File: src/rtl/ac97_pkg.sv
// Shared AC'97 link constants: frame geometry, slot offsets, codec register map,
// and the codec command record used between the command ROM and the frame builder.
package ac97_pkg;
   localparam int FRAME_BITS  = 256;
   localparam int TAG_BITS    = 16;
   localparam int SLOT_BITS   = 20;
   localparam int CNT_W       = $clog2(FRAME_BITS);

   localparam int SLOT1_START = TAG_BITS;
   localparam int SLOT2_START = SLOT1_START + SLOT_BITS;
   localparam int SLOT3_START = SLOT2_START + SLOT_BITS;
   localparam int SLOT4_START = SLOT3_START + SLOT_BITS;
   // Only tag + slots 1..4 carry data; everything past this is zero.
   localparam int HEAD_BITS   = SLOT4_START + SLOT_BITS;
   localparam int HEAD_IDX_W  = $clog2(HEAD_BITS);

   localparam logic [6:0] REG_MASTER    = 7'h02;
   localparam logic [6:0] REG_HEADPHONE = 7'h04;
   localparam logic [6:0] REG_PCM_OUT   = 7'h18;
   localparam logic [6:0] REG_REC_SEL   = 7'h1A;

   typedef struct packed {
      logic [6:0]  reg_idx;
      logic [15:0] reg_data;
   } codec_cmd_t;

   // Same attenuation on both channels; 1.5 dB steps mapped onto the 6-bit field.
   function automatic logic [15:0] vol_word(input logic [3:0] vol);
      logic [5:0] att;
      att = {1'b0, vol, 1'b0};
      return {2'b00, att, 2'b00, att};
   endfunction
endpackage

File: src/rtl/ac97_cmd_rom.sv
// Repeating codec register-write list; volume words track volume_control live.
module ac97_cmd_rom
   import ac97_pkg::*;
#(
   parameter int IDX_W = 2
) (
   input  logic [IDX_W-1:0] cmd_idx,
   input  logic [3:0]       volume_control,
   output codec_cmd_t       cmd
);
   always_comb begin
      cmd = '0;
      case (cmd_idx)
         IDX_W'(0): cmd = '{reg_idx: REG_MASTER,    reg_data: vol_word(volume_control)};
         IDX_W'(1): cmd = '{reg_idx: REG_HEADPHONE, reg_data: vol_word(volume_control)};
         IDX_W'(2): cmd = '{reg_idx: REG_PCM_OUT,   reg_data: 16'h0808};
         IDX_W'(3): cmd = '{reg_idx: REG_REC_SEL,   reg_data: 16'h0000};
         default:   cmd = '0;
      endcase
   end
endmodule

File: src/rtl/ac97_frame_controller.sv
// AC'97 link master: serialises 256-bit frames (tag, command, mono PCM on L/R)
// and pops one FIFO sample per frame once the codec reports ready.
module ac97_frame_controller
   import ac97_pkg::*;
#(
   parameter int SAMPLE_WIDTH = 20,
   parameter int NUM_CMDS     = 4
) (
   input  logic                    bit_clk,
   input  logic                    system_reset,
   input  logic                    sdata_in,
   output logic                    sdata_out,
   output logic                    sync,
   output logic                    reset_b,
   input  logic [SAMPLE_WIDTH-1:0] sample_fifo_dout,
   input  logic                    sample_fifo_empty,
   output logic                    sample_fifo_rd_en,
   input  logic [3:0]              volume_control
);
   localparam int IDX_W = (NUM_CMDS > 1) ? $clog2(NUM_CMDS) : 1;

   logic [CNT_W-1:0]        bit_cnt;
   logic                    running;
   logic                    codec_ready;
   logic                    frame_ready;
   logic [IDX_W-1:0]        cmd_idx;
   codec_cmd_t              rom_cmd, cur_cmd;
   logic [SAMPLE_WIDTH-1:0] sample_q;
   logic                    sdata_q;
   logic                    frame_end;
   logic [HEAD_BITS-1:0]    frame_head;
   logic [HEAD_IDX_W-1:0]   head_pos;
   logic                    head_bit;

   ac97_cmd_rom #(.IDX_W(IDX_W)) u_cmd_rom (
      .cmd_idx        (cmd_idx),
      .volume_control (volume_control),
      .cmd            (rom_cmd)
   );

   // running holds the counter at 0 for one cycle after reset so the first
   // visible frame begins cleanly at b=0.
   assign frame_end = running && (bit_cnt == CNT_W'(FRAME_BITS-1));
   assign reset_b   = ~system_reset;
   assign sync      = running && (bit_cnt < CNT_W'(TAG_BITS));
   assign sdata_out = sdata_q;
   assign sample_fifo_rd_en = frame_end && codec_ready && !sample_fifo_empty && !system_reset;

   // Everything feeding the frame is latched at b=255, so a frame is self-consistent.
   assign frame_head = {frame_ready, {4{frame_ready}}, 11'b0,
                        1'b0, cur_cmd.reg_idx, 12'b0,
                        cur_cmd.reg_data, 4'b0,
                        SLOT_BITS'(sample_q),
                        SLOT_BITS'(sample_q)};
   assign head_pos = HEAD_IDX_W'(HEAD_BITS-1) - bit_cnt[HEAD_IDX_W-1:0];
   assign head_bit = (bit_cnt < CNT_W'(HEAD_BITS)) && frame_head[head_pos];

   always_ff @(posedge bit_clk) begin
      if (system_reset) begin
         running     <= 1'b0;
         bit_cnt     <= '0;
         sdata_q     <= 1'b0;
         codec_ready <= 1'b0;
         frame_ready <= 1'b0;
         cmd_idx     <= '0;
         cur_cmd     <= '0;
         sample_q    <= '0;
      end else begin
         running <= 1'b1;
         if (running) bit_cnt <= bit_cnt + 1'b1;
         // Registering frame bit b here yields the one-cycle lag on the wire.
         sdata_q <= running && head_bit;
         if (running && bit_cnt == CNT_W'(1) && sdata_in) codec_ready <= 1'b1;
         if (frame_end) begin
            frame_ready <= codec_ready;
            cur_cmd     <= rom_cmd;
            cmd_idx     <= (cmd_idx == IDX_W'(NUM_CMDS-1)) ? '0 : cmd_idx + 1'b1;
            if (sample_fifo_rd_en) sample_q <= sample_fifo_dout;
         end
      end
   end
endmodule

File: config.mk
export PLATFORM = ihp-sg13g2
export DESIGN_NAME = ac97_frame_controller
export DESIGN_NICKNAME = d
export VERILOG_FILES = /design/src/rtl/ac97_pkg.sv /design/src/rtl/ac97_cmd_rom.sv /design/src/rtl/ac97_frame_controller.sv
export SDC_FILE = /design/constraint.sdc
export NUM_CORES = 1
export LEC_CHECK = 0
export BUFFER_PORTS_ARGS = -buffer_cell sg13g2_buf_2
export CAP_MARGIN = 10
export CELL_PAD_IN_SITES_DETAIL_PLACEMENT = 1
export CELL_PAD_IN_SITES_GLOBAL_PLACEMENT = 2
export CORE_ASPECT_RATIO = 1.75
export CORE_MARGIN = 20
export CORE_UTILIZATION = 40
export DETAILED_ROUTE_END_ITERATION = 8
export PLACE_DENSITY = 0.92
export SKIP_CTS_REPAIR_TIMING = 1
export SLEW_MARGIN = 20
export SYNTH_ARGS = -nofsm -noshare
export SYNTH_HDL_FRONTEND = slang
export SYNTH_SLANG_ARGS = --single-unit
File: constraint.sdc
create_clock -name bit_clk -period 1.7 [get_ports bit_clk]
set_clock_uncertainty 0.15 [all_clocks]
set_input_delay 0.085 -clock bit_clk [delete_from_list [all_inputs] [get_ports bit_clk]]
set_output_delay 0.085 -clock bit_clk [all_outputs]
set_load 0.005 [all_outputs]
# Yosys cells after proc, flatten, opt, wreduce, memory -nomap -nowiden
# Cells that the tools add are included.
[op_classes]
n_addsub = 3
order_cmp = 3
eq_ne = 5
muxes = 5
n_bitwise = 1
n_reduce_logical = 13
[op_table]
columns = ["operator", "count"]
rows = [
  ["one-hot mux 23 bit (4 select lines)", 1],
  ["logical AND 1 bit", 9],
  ["adder 8 x 1 -> 8 bit (second input constant)", 1],
  ["== test 8 x 1 -> 1 bit (second input constant)", 1],
  ["== test 8 bit (second input constant)", 1],
  ["less-than comparator 7 x 8 -> 1 bit (second input constant)", 1],
  ["less-than comparator 8 x 5 -> 1 bit (second input constant)", 1],
  ["less-than comparator 8 x 7 -> 1 bit (second input constant)", 1],
  ["binary-select mux 1 bit (select 7 bit)", 1],
  ["subtractor 7 bit (first input constant)", 1],
  ["== test 2 bit (second input constant)", 2],
  ["adder 2 x 1 -> 2 bit (second input constant)", 1],
  ["== test 2 x 1 -> 1 bit (second input constant)", 1],
  ["logical NOT 1 bit", 2],
  ["logical NOT 2 bit", 1],
  ["2-to-1 mux 1 bit", 2],
  ["2-to-1 mux 2 bit", 1],
  ["AND reduction 2 bit", 1],
  ["NOT 1 bit", 1],
]
[word_totals]
reg_bits = 57
elab_cells = 39

# Logic depth before layout (Yosys ltp)
# Gate-level depths: netlist of the first run.
[depth]
word_depth = 6
depth_mapped = 8
ltp_nobuf = 6

# Modules after synthesis
# From an unflattened synthesis of the first run, not the netlist that was laid out.
[unflattened]
hier_cells = 324
area_unflattened_um2 = 5751.6
[by_module_without_submodules]
columns = ["mod", "n_inst", "cells_each", "area_per_inst_um2", "seq_area_each_um2"]
rows = [
  ["ac97_frame_controller", 1, 299, 5548.4, 2792.4],
  ["ac97_cmd_rom", 1, 25, 203.2, 0.0],
]

# Worst setup path before layout of the first run
# Ideal clock, no wire load.
[synth_timing]
path_kind = "register to register"
startpoint = "register bit_cnt[1]"
endpoint = "register sample_q[1]"
setup_time_ns = 0.118
arrival_time_ns = 1.204
t_required_ns = 1.432
setup_slack_ns = 0.228
stages_incl_launch_ff = 9
path_cell_list = "dfrbpq_1 buf_8 nand4_1 nor2_2 nand4_1 or4_1 buf_4 buf_8 mux2_1"
[synth_between]
elab_chain_cells = 6
[synth_lines]
columns = ["item", "line", "source"]
rows = [
  ["from (decl)", "ac97_frame_controller.sv:22", "logic [CNT_W-1:0] bit_cnt;"],
  ["from (signal assigned)", "ac97_frame_controller.sv:70", "if (running) bit_cnt <= bit_cnt + 1'b1;"],
  ["== test 8 bit (*)", "ac97_frame_controller.sv:43", "assign frame_end = running && (bit_cnt == CNT_W'(FRAME_BITS-1));"],
  ["logical AND 1 bit (*)", "ac97_frame_controller.sv:43", ""],
  ["logical AND 1 bit (3 in a row)", "ac97_frame_controller.sv:47", "assign sample_fifo_rd_en = frame_end && codec_ready && !sample_fifo_empty && !system_reset;"],
  ["AND reduction 2 bit (no line) (*)", "-", ""],
  ["to (signal assigned)", "ac97_frame_controller.sv:78", "if (sample_fifo_rd_en) sample_q <= sample_fifo_dout;"],
  ["to (decl)", "ac97_frame_controller.sv:28", "logic [SAMPLE_WIDTH-1:0] sample_q;"],
]
# Every way passes the cells marked *; elsewhere a longest branch is shown, timed or not.
# A chain may end at the register's enable or synchronous reset.

# Worst setup path in the final report of the first run
[layout_timing]
startpoint = "register bit_cnt[2]"
endpoint = "register sample_q[14]"
# Same word-level chain as after synthesis.

==> results of run 1 <==
==> cell families after synthesis <==
family                 Yosys count  share of synthesized area [%]
flip-flops                      41                           48.8
other                            1                          0.176
buffers and inverters           24                           6.13
XOR/XNOR                        10                           3.53
AND/OR/NAND/NOR                 88                           19.0
AO/OA/AOI/OAI                   20                           4.85
multiplexers                    31                           17.5
==> tightest hold or removal path, cell delays in order (launching register included) <==
cell,delay [ns]
dfrbpq_1,0.18
nand2_1,0.04
a21oi_1,0.05
==> power groups by stage <==
stage / sequential (uW) / combinational (uW) / clock, uW
after global placement: 1330 / 109 / 0
final: 1310 / 150 / 430
after detailed placement: 1330 / 111 / 0
after CTS: 1310 / 111 / 448
after global routing: 1310 / 162 / 479
after floorplan: 1330 / 80.8 / 0
==> routing by layer <==
metal / track usage (%) / routed length [um] / part of all wire [%] / vias up
Metal5: 0 / 0 / 0 / -
Metal3: 6.82 / 2670 / 33 / 22
Metal2: 15.4 / 5340 / 66 / 775
Metal4: 0 / 82 / 1.0 / 0
Metal1: - / - / - / 991
==> per-stage QoR <==
step	area, sq um	instances	hold WS, ns	util, %
floorplan	4410	255	0.0535	-
global placement	4680	296	0.116	47.7
detailed placement	4680	296	0.115	47.7
CTS	4850	312	-0.134	49.4
global route	5350	344	0.172	54.6
finish	5350	344	0.145	54.6
==> sequential cells by signal (all words and copies together), names as in the netlist <==
register     cells
bit_cnt          8
cmd_idx          2
frame_ready      1
cur_cmd          7
codec_ready      1
sdata_out        1
sample_q        20
running          1
==> cell usage after synthesis (3+ instances only) <==
cell type / instances
buf_8: 5
inv_1: 6
nand2b_1: 7
o21ai_1: 5
buf_1: 12
or2_1: 3
mux4_1: 8
nand2_1: 19
nand3b_1: 6
nor2_1: 15
mux2_1: 23
nor3_1: 3
a21oi_1: 11
xor2_1: 5
nand3_1: 4
xnor2_1: 5
a221oi_1: 3
nand4_1: 5
nor2b_1: 22
dfrbpq_1: 41
==> layout make-up <==
| class | count | area share (%) |
|---|---|---|
| Tie cell | 41 | 5.56 |
| Sequential cell | 41 | 37.6 |
| Clock buffer | 9 | 2.44 |
| Clock inverter | 7 | 0.712 |
| Multi-Input combinational cell | 149 | 34.6 |
| Timing Repair Buffer | 91 | 18.4 |
| Inverter | 6 | 0.712 |
==> worst paths after layout <==
path / from / to / slack, ns / depth (start not counted)
worst min register to register: codec_ready / frame_ready / 0.15 / 2
worst max-delay path: bit_cnt[2] / sample_q[14] / 0.05 / 7
worst min-delay path: codec_ready / frame_ready / 0.15 / 2
worst max register to register: bit_cnt[2] / sample_q[14] / 0.05 / 7
==> impl_metrics.csv, run 1 <==
group,metric,value,unit
status,status,"complete, no violations",
power,clkPwrFrac,22.7,%
logic_synthesis,netlist_top_cells_area,"dfrbpq_1, mux2_1, mux4_1",
timing,finalCritPeriodShare,96.8,%
power,finalPower,1890,uW
critical_path,cp-start-kind,"flop",
routing,wl,8.10,mm
timing,fmax,607,MHz
logic_synthesis,synth-seq-area-share,48.8,%
logic_synthesis,ys_seq_elements,41,
cells_and_area,diodes,0,
routing,drtIter0Drc,98,
die,die_y,174,um
routing,drc_errors,0,
critical_path,crit_chain,"nand4_1 -> nor2_2 -> nand4_1 -> or4_2 -> buf_8 -> buf_1 -> mux2_1",
power,p_sw_share,14.9,%
power,powerDensity,354,mW/mm^2
placement,post-place-ws,0.178,ns
power,ir_worst_vdd,3480,uV
placement,gp_congestion,0.492,
cells_and_area,multiInputGateArea,0.00185,sq mm
cells_and_area,nets,367,
cells_and_area,drive_gt1_share,13.7,%
cells_and_area,syn2layout_area_growth,30.0,%
clock_network,cts.sinks,41,
critical_path,cp_data_arrival_time,1.61,ns
timing,fin_setup_tns,0,ns
clock_network,clock_latency,0.23,ns
cells_and_area,fill_cells,665,
critical_path,cp_max_fo,8,
power,p_comb_share,8.0,%
timing,setup_viol,0,
critical_path,cp_slowest_cell,"or4_2",
critical_path,cp-end-kind,"flop",
clock_network,cts_root_buffer,"buf_4",
critical_path,crit_family,"simple AND/OR/NAND/NOR gates",
die,die_x,117,um
die,n_tap_cell,0,
power,p_leak,0.275,uW
critical_path,worstSetupPathType,"reg2reg",
critical_path,worstPathRequired,1.66,ns
power,p_sw,283,uW
power,p_int,1610,uW
clock_network,path_clk_slew,0.05,ns
global_routing,grt_pass1_vias,1749,
logic_synthesis,synth_top_cell_by_area,"dfrbpq_1",
die,initial_utilization,42.0,%
global_routing,gr-total-overflow,0,
timing,worst_slew_pin_slew,0.223,ns
timing,layout_min_cycle_time,1.65,ns
critical_path,slowest_delay,0.37,ns
logic_synthesis,yosysWarnings,1,
clock_network,clockBufferDepth,2,
die,core,0.00981,sq mm
timing,worst_slack,0.0537,ns
timing,finalHoldViolCount,0,
routing,vias,1788,
clock_network,numCtsBuffers,9,
logic_synthesis,syn_avg_cell_area,19.1,sq um
timing,maxSlewHeadroom,91.1,%
critical_path,cpMostUsedCell,"nand4_1",
clock_network,cts_tree,"done",
cells_and_area,seq_area,0.00201,sq mm
die,num_rows,34,
timing,drv_fanout,0,
logic_synthesis,syn-cell-area,0.00412,sq mm
global_routing,grt_usage,5.27,%
global_routing,grt_max_degree,9,
job,drv_cap,0,
logic_synthesis,ys.flop_type,"dfrbpq_1",
global_routing,antenna_found_initial,0,
cells_and_area,layout_common_cells,"tiehi, dfrbpq_1, buf_2",
clock_network,h-tree-depth,3,
cells_and_area,mostFrequentLayoutCell,"tiehi",
timing,drv_slew,0,
placement,dp_hpwl,5.94,mm
die,die_area,0.0203,sq mm
logic_synthesis,yosys.area.top_type_share,48.8,%
die,pin_count,32,
placement,portBuffers,31,
critical_path,worst-path-buf-inv,2,
routing,dr.pass1.iters,4,
power,seqPwrFrac,69.3,%
routing,ant_nets,0,
worst_hold_path,worstHoldPathType,"reg2reg",
logic_synthesis,netlist_instances,215,
routing,vias_per_cell,5.20,
routing,wl_per_cell,23.5,um
logic_synthesis,yosysUniqueCellTypes,27,
global_routing,grt_pass1_wl,11.8,mm
No activity file was read; power rests on OpenSTA's default activity.
==> run 2: changes to the inputs <==
--- a/config.mk
+++ b/config.mk
@@ -5,13 +5,14 @@
 export SDC_FILE = /design/constraint.sdc
 export NUM_CORES = 1
 export LEC_CHECK = 0
+export ABC_AREA = 1
 export BUFFER_PORTS_ARGS = -buffer_cell sg13g2_buf_2
 export CAP_MARGIN = 10
 export CELL_PAD_IN_SITES_DETAIL_PLACEMENT = 1
 export CELL_PAD_IN_SITES_GLOBAL_PLACEMENT = 2
 export CORE_ASPECT_RATIO = 1.75
 export CORE_MARGIN = 20
-export CORE_UTILIZATION = 40
+export CORE_UTILIZATION = 36
 export DETAILED_ROUTE_END_ITERATION = 8
 export PLACE_DENSITY = 0.92
 export SKIP_CTS_REPAIR_TIMING = 1
==> run 2 against run 1 <==
  * The flow now finishes with violations (negative setup slack)
  * Non-clock buffer count is 5 higher
  * Flip-flop and latch count is the same
  * Sequential power barely moved
  * Fmax decreased by 4.1%
  * Via count increased by 22%
  * Final cell count is 28% higher
  * Worst setup slack got worse by 0.071 ns
  * Synthesized area is 1.0% lower
  * Core utilization down 4.3 points
  * Die area is 7.1% higher
  * First-iteration DRC count is 13% lower
  * Register-to-register slack about the same
  * Largest power group unchanged
==> impl_metrics.csv, run 2 <==
group,metric,value,unit
timing,finalHoldViolCount,0,
die,die_x,120,um
logic_synthesis,synth-seq-area-share,49.3,%
placement,portBuffers,31,
routing,vias,2177,
power,ir_worst_vdd,2600,uV
logic_synthesis,ys.flop_type,"dfrbpq_1",
timing,drv_fanout,0,
logic_synthesis,netlist_top_cells_area,"dfrbpq_1, nand2_1, o21ai_1",
cells_and_area,syn2layout_area_growth,34.6,%
logic_synthesis,synth_top_cell_by_area,"dfrbpq_1",
die,initial_utilization,37.4,%
timing,drv_slew,0,
cells_and_area,largest_reg_flops,20,
die,die_y,181,um
cells_and_area,nets,464,
clock_network,cts_tree,"done",
die,die_area,0.0218,sq mm
critical_path,crit_chain,"nand2_2 -> nor3_2 -> nand2_2 -> nor3_2 -> nand2_2 -> nor2_2 -> nand3b_1 -> buf_4 -> buf_8 -> inv_4 -> buf_8",
timing,fin_setup_tns,-0.0170,ns
routing,vias_per_cell,4.94,
cells_and_area,regMostFlops,"sample_q",
global_routing,antenna_found_initial,0,
global_routing,grt_usage,5.44,%
cells_and_area,mostFrequentLayoutCell,"nand2_1",
clock_network,clock_latency,0.23,ns
routing,drt-metal2-wl,5.59,mm
cells_and_area,fill_cells,829,
clock_network,cts_root_buffer,"buf_4",
cells_and_area,reg_top3,"sample_q x20, bit_cnt x8, cur_cmd x7",
global_routing,grt_pass1_wl,12.8,mm
logic_synthesis,yosys.area.top_type_share,49.3,%
critical_path,worst-path-buf-inv,4,
logic_synthesis,syn-cell-area,0.00408,sq mm
critical_path,worstPathRequired,1.46,ns
placement,dp_hpwl,6.47,mm
die,pin_count,32,
routing,metal3_length,2.99,mm
clock_network,h-tree-depth,3,
global_routing,grt_pass1_vias,2066,
critical_path,cp-end-kind,"primary output",
die,n_tap_cell,0,
worst_hold_path,worstHoldPathType,"in2reg",
global_routing,grt_max_degree,9,
logic_synthesis,syn_avg_cell_area,13.5,sq um
global_routing,gr-total-overflow,0,
cells_and_area,fin_area,0.00549,sq mm
cells_and_area,drive_gt1_share,12.9,%
routing,dr.pass1.iters,4,
cells_and_area,layout_common_cells,"nand2_1, inv_1, tiehi",
clock_network,path_clk_slew,0.05,ns
clock_network,clockBufferDepth,2,
critical_path,cpMostUsedCell,"nand2_2",
routing,wl_per_cell,20.0,um
timing,maxSlewHeadroom,90.5,%
routing,wl,8.81,mm
routing,drtIter0Drc,85,
placement,dpl-instance-area,0.00468,sq mm
clock_network,numCtsBuffers,9,
critical_path,cp_data_arrival_time,1.48,ns
status,violations,"negative setup slack",
timing,rsz0062_at_grt,"true",
die,core,0.0109,sq mm
routing,ant_nets,0,
critical_path,cp_max_fo,5,
timing,setup_viol,1,
critical_path,cp-start-kind,"flop",
cells_and_area,diodes,0,
logic_synthesis,yosysWarnings,1,
critical_path,crit_family,"simple AND/OR/NAND/NOR gates",
logic_synthesis,synth_common_cells,"nand2_1, inv_1, dfrbpq_1",
logic_synthesis,netlist_instances,302,
die,num_rows,36,
routing,drc_errors,0,
job,drv_cap,0,
critical_path,slowest_delay,0.21,ns
clock_network,cts.sinks,41,
placement,gp_congestion,0.488,
routing,wl_metal4,223,um
logic_synthesis,yosysUniqueCellTypes,22,
timing,layout_min_cycle_time,1.72,ns
logic_synthesis,post-synth-top-count-cell,"nand2_1",
timing,worst_slack,-0.0170,ns
critical_path,worstSetupPathType,"reg2out",
routing,top_layer_used,"Metal4",
power,powerDensity,342,mW/mm^2
timing,worst_slew_pin_slew,0.239,ns
timing,finalCritPeriodShare,101,%
logic_synthesis,ys_seq_elements,41,
power,p_leak,0.316,uW
status,status,"finished with violations",
timing,fmax,582,MHz
critical_path,cp_slowest_cell,"dfrbpq_2",
## run 2: changes by cell type after synthesis, moves of 12 or more
cell	delta
nand2_1	+42
mux2_1	-23
o21ai_1	+26
nor2_1	+23
nand3_1	+12
inv_1	+40
## run 2: final timing paths
check	cells after the start	slack (ns)	to	startpoint
setup / recovery	11	-0.02	sample_fifo_rd_en	bit_cnt[0]
hold / removal	4	0.03	bit_cnt[6]	system_reset
setup reg to reg	11	0.04	sample_q[6]	bit_cnt[0]
hold reg to reg	2	0.16	cur_cmd[9]	cur_cmd[9]
## run 2: report_power, final
group | internal [uW] | switching [uW] | total [uW]
Clock | 207 | 232 | 439
Combinational | 65.2 | 61.6 | 127
Sequential | 1310 | 2.99 | 1310
Total | 1580 | 297 | 1880
## run 2: layout make-up
cell class	count	area (sq um)	area share, %
Clock buffer	9	131	2.38
Clock inverter	7	38.1	0.694
Inverter	47	263	4.79
Multi-Input combinational cell	200	1670	30.5
Sequential cell	41	2010	36.7
Tie cell	41	298	5.42
Timing Repair Buffer	96	1070	19.5
## run 2: kinds of logic (layout without fill, tap and decap cells)
family | after synthesis | count (layout) | synth area share (%)
AO/OA/AOI/OAI | 49 | 49 | 11.0
XOR/XNOR | 1 | 1 | 0.356
buffers and inverters | 60 | 159 | 9.44
flip-flops | 41 | 41 | 49.3
other | 1 | 41 | 0.178
AND/OR/NAND/NOR | 150 | 150 | 29.8
## run 2: worst reg2reg max path: cells and delay by family, from the launching register on
kind                   cells  stage delay, ns
AND/OR/NAND/NOR            7            0.77
buffers and inverters      3            0.33
flip-flops                 1            0.21
AO/OA/AOI/OAI              1            0.08
## run 2: per-layer routing
metal   GRT usage [%]  vias to the layer above
Metal5              0                        -
Metal1              -                     1207
Metal3           7.29                       22
Metal4              0                        0
Metal2           15.3                      948
## run 2: through the flow
step / instances / utilization [%] / power (uW) / hold slack, ns / worst slack, ns
floorplan: 342 / - / 1370 / 0.0439 / 0.331
global placement: 381 / 42.9 / 1410 / 0.110 / 0.117
detailed placement: 381 / 42.9 / 1410 / 0.113 / 0.0669
CTS: 397 / 44.5 / 1850 / -0.144 / -0.158
global route: 441 / 50.3 / 1940 / 0.0421 / -0.146
finish: 441 / 50.3 / 1880 / 0.0272 / -0.0170
==> run 3: changes to the inputs <==
--- a/config.mk
+++ b/config.mk
@@ -8,11 +8,11 @@
 export ABC_AREA = 1
 export BUFFER_PORTS_ARGS = -buffer_cell sg13g2_buf_2
 export CAP_MARGIN = 10
-export CELL_PAD_IN_SITES_DETAIL_PLACEMENT = 1
-export CELL_PAD_IN_SITES_GLOBAL_PLACEMENT = 2
+export CELL_PAD_IN_SITES_DETAIL_PLACEMENT = 0
+export CELL_PAD_IN_SITES_GLOBAL_PLACEMENT = 1
 export CORE_ASPECT_RATIO = 1.75
 export CORE_MARGIN = 20
-export CORE_UTILIZATION = 36
+export CORE_UTILIZATION = 44
 export DETAILED_ROUTE_END_ITERATION = 8
 export PLACE_DENSITY = 0.92
 export SKIP_CTS_REPAIR_TIMING = 1
==> run 3 against run 2 <==
  * The run now ends clean
  * Hold slack better by 0.084 ns
  * Design area down 1.5%
  * Wire length down 12%
  * Critical path depth unchanged
  * Register-to-register slack better by 0.06 ns
  * Core utilization up 11 points
  * Flip-flop and latch count unchanged
==> impl_metrics.csv, run 3 (synthesis gave the netlist of run 2 again) <==
group,metric,value,unit
status,status,"complete, no violations",
timing,drv_fanout,0,
routing,vias,2101,
cells_and_area,drive_gt1_share,13.2,%
timing,worst_slew_pin_slew,0.240,ns
routing,vias_per_cell,4.85,
cells_and_area,mostFrequentLayoutCell,"nand2_1",
placement,post-place-ws,0.0475,ns
critical_path,worstSetupPathType,"reg2out",
cells_and_area,layout_common_cells,"nand2_1, inv_1, tiehi",
timing,fmax,607,MHz
die,num_rows,32,
die,die_x,113,um
critical_path,worst-path-buf-inv,4,
routing,drt-metal2-wl,4.89,mm
cells_and_area,nets,456,
timing,rsz0062_at_grt,"true",
timing,hold_ws,0.111,ns
critical_path,worstPathRequired,1.46,ns
clock_network,cts_root_buffer,"buf_4",
critical_path,slowest_delay,0.20,ns
die,core,0.00877,sq mm
routing,top_layer_used,"Metal4",
critical_path,r2r_end,"sample_q[7]",
global_routing,gr-total-overflow,0,
routing,drtIter0Drc,122,
clock_network,numCtsBuffers,9,
cells_and_area,syn2layout_area_growth,32.7,%
clock_network,path_clk_slew,0.04,ns
power,ir_worst_vdd,9110,uV
routing,wl_per_cell,18.0,um
die,n_tap_cell,0,
routing,metal3_length,2.59,mm
critical_path,cp-end-kind,"primary output",
timing,finalCritPeriodShare,96.9,%
global_routing,grt_pass1_wl,11.5,mm
cells_and_area,diodes,0,
critical_path,cp-start-kind,"flop",
timing,layout_min_cycle_time,1.65,ns
clock_network,clock_latency,0.23,ns
cells_and_area,regMostFlops,"sample_q",
placement,dp_hpwl,6.01,mm
critical_path,crit_family,"simple AND/OR/NAND/NOR gates",
power,powerDensity,344,mW/mm^2
timing,maxSlewHeadroom,90.4,%
global_routing,grt_usage,5.68,%
timing,finalHoldViolCount,0,
power,finalPower,1860,uW
clock_network,cts_tree,"done",
critical_path,cp-startpoint,"bit_cnt[1]",
placement,dpl-instance-area,0.00467,sq mm
critical_path,worstSetupEndpoint,"sample_fifo_rd_en",
routing,ant_nets,0,
timing,fin_setup_tns,0,ns
timing,setup_viol,0,
critical_path,cp_slowest_cell,"dfrbpq_2",
job,drv_cap,0,
power,p_leak,0.233,uW
global_routing,antenna_found_initial,0,
die,die_area,0.0189,sq mm
routing,wl,7.79,mm
routing,dr.pass1.iters,4,
die,initial_utilization,46.5,%
die,pin_count,32,
critical_path,cp_data_arrival_time,1.41,ns
die,die_y,167,um
cells_and_area,reg_top3,"sample_q x20, bit_cnt x8, cur_cmd x7",
critical_path,cp_max_fo,5,
critical_path,cpMostUsedCell,"nand2_2",
clock_network,clockBufferDepth,2,
global_routing,grt_pass1_vias,1915,
critical_path,reg2reg_depth,11,
critical_path,reg2reg_from,"bit_cnt[1]",
global_routing,grt_max_degree,9,
routing,wl_metal4,317,um
critical_path,rrSetupSlack,0.10,ns
clock_network,cts.sinks,41,
routing,drc_errors,0,
cells_and_area,largest_reg_flops,20,
placement,gp_congestion,0.491,
clock_network,h-tree-depth,3,
timing,drv_slew,0,
critical_path,crit_cells,11,
worst_hold_path,worstHoldPathType,"in2reg",
timing,worst_slack,0.0527,ns
placement,portBuffers,31,
critical_path,crit_chain,"nand2_2 -> nor3_2 -> nand2_2 -> nor3_2 -> nand2_2 -> nor2_2 -> nand3b_1 -> buf_4 -> buf_8 -> inv_8 -> buf_8",
cells_and_area,fin_area,0.00541,sq mm
==> run 3: worst min path at each step <==
stage                                     from            to  slack, ns  cells after the start
after floorplan              volume_control[1]   cur_cmd[10]       0.04                      2
after global placement            system_reset    cmd_idx[0]       0.11                      2
after detailed placement  sample_fifo_dout[19]  sample_q[19]       0.11                      3
after CTS                         system_reset    cmd_idx[0]      -0.14                      2
after global routing         sample_fifo_empty  sample_q[17]       0.11                      5
final                        sample_fifo_empty  sample_q[17]       0.11                      5
==> run 3: layout make-up <==
cell class,count,area (sq um)
Multi-Input combinational cell,200,1680
Fill cell,492,3360
Clock inverter,7,38.1
Tie cell,41,298
Timing Repair Buffer,88,973
Clock buffer,9,131
Inverter,47,274
Sequential cell,41,2020
==> run 3: report_power, final <==
| group | internal, uW | switching [uW] |
|---|---|---|
| clock | 207 | 222 |
| combinational | 62.4 | 59.5 |
| sequential | 1310 | 2.54 |
==> run 3: metrics by stage <==
step / util (%) / cells
after floorplan: - / 342
after detailed placement: 53.2 / 380
after CTS: 55.2 / 396
after global placement: 53.2 / 380
final: 61.7 / 433
after global routing: 61.7 / 433
==> run 3: worst register-to-register path, stage delays in order (launching register included) <==
cell and delay [ns]:
dfrbpq_2 0.20, nand2_2 0.07, nor3_2 0.14, nand2_2 0.09
nor3_2 0.14, nand2_2 0.10, nor2_2 0.07, nand3b_1 0.10
buf_4 0.11, buf_1 0.10, buf_2 0.12, o21ai_1 0.08
==> run 3: layer usage <==
| layer | track usage (%) | up-vias |
|---|---|---|
| Metal4 | 0.375 | 0 |
| Metal5 | 0 | - |
| Metal2 | 16.0 | 860 |
| Metal3 | 7.39 | 46 |
| Metal1 | - | 1195 |
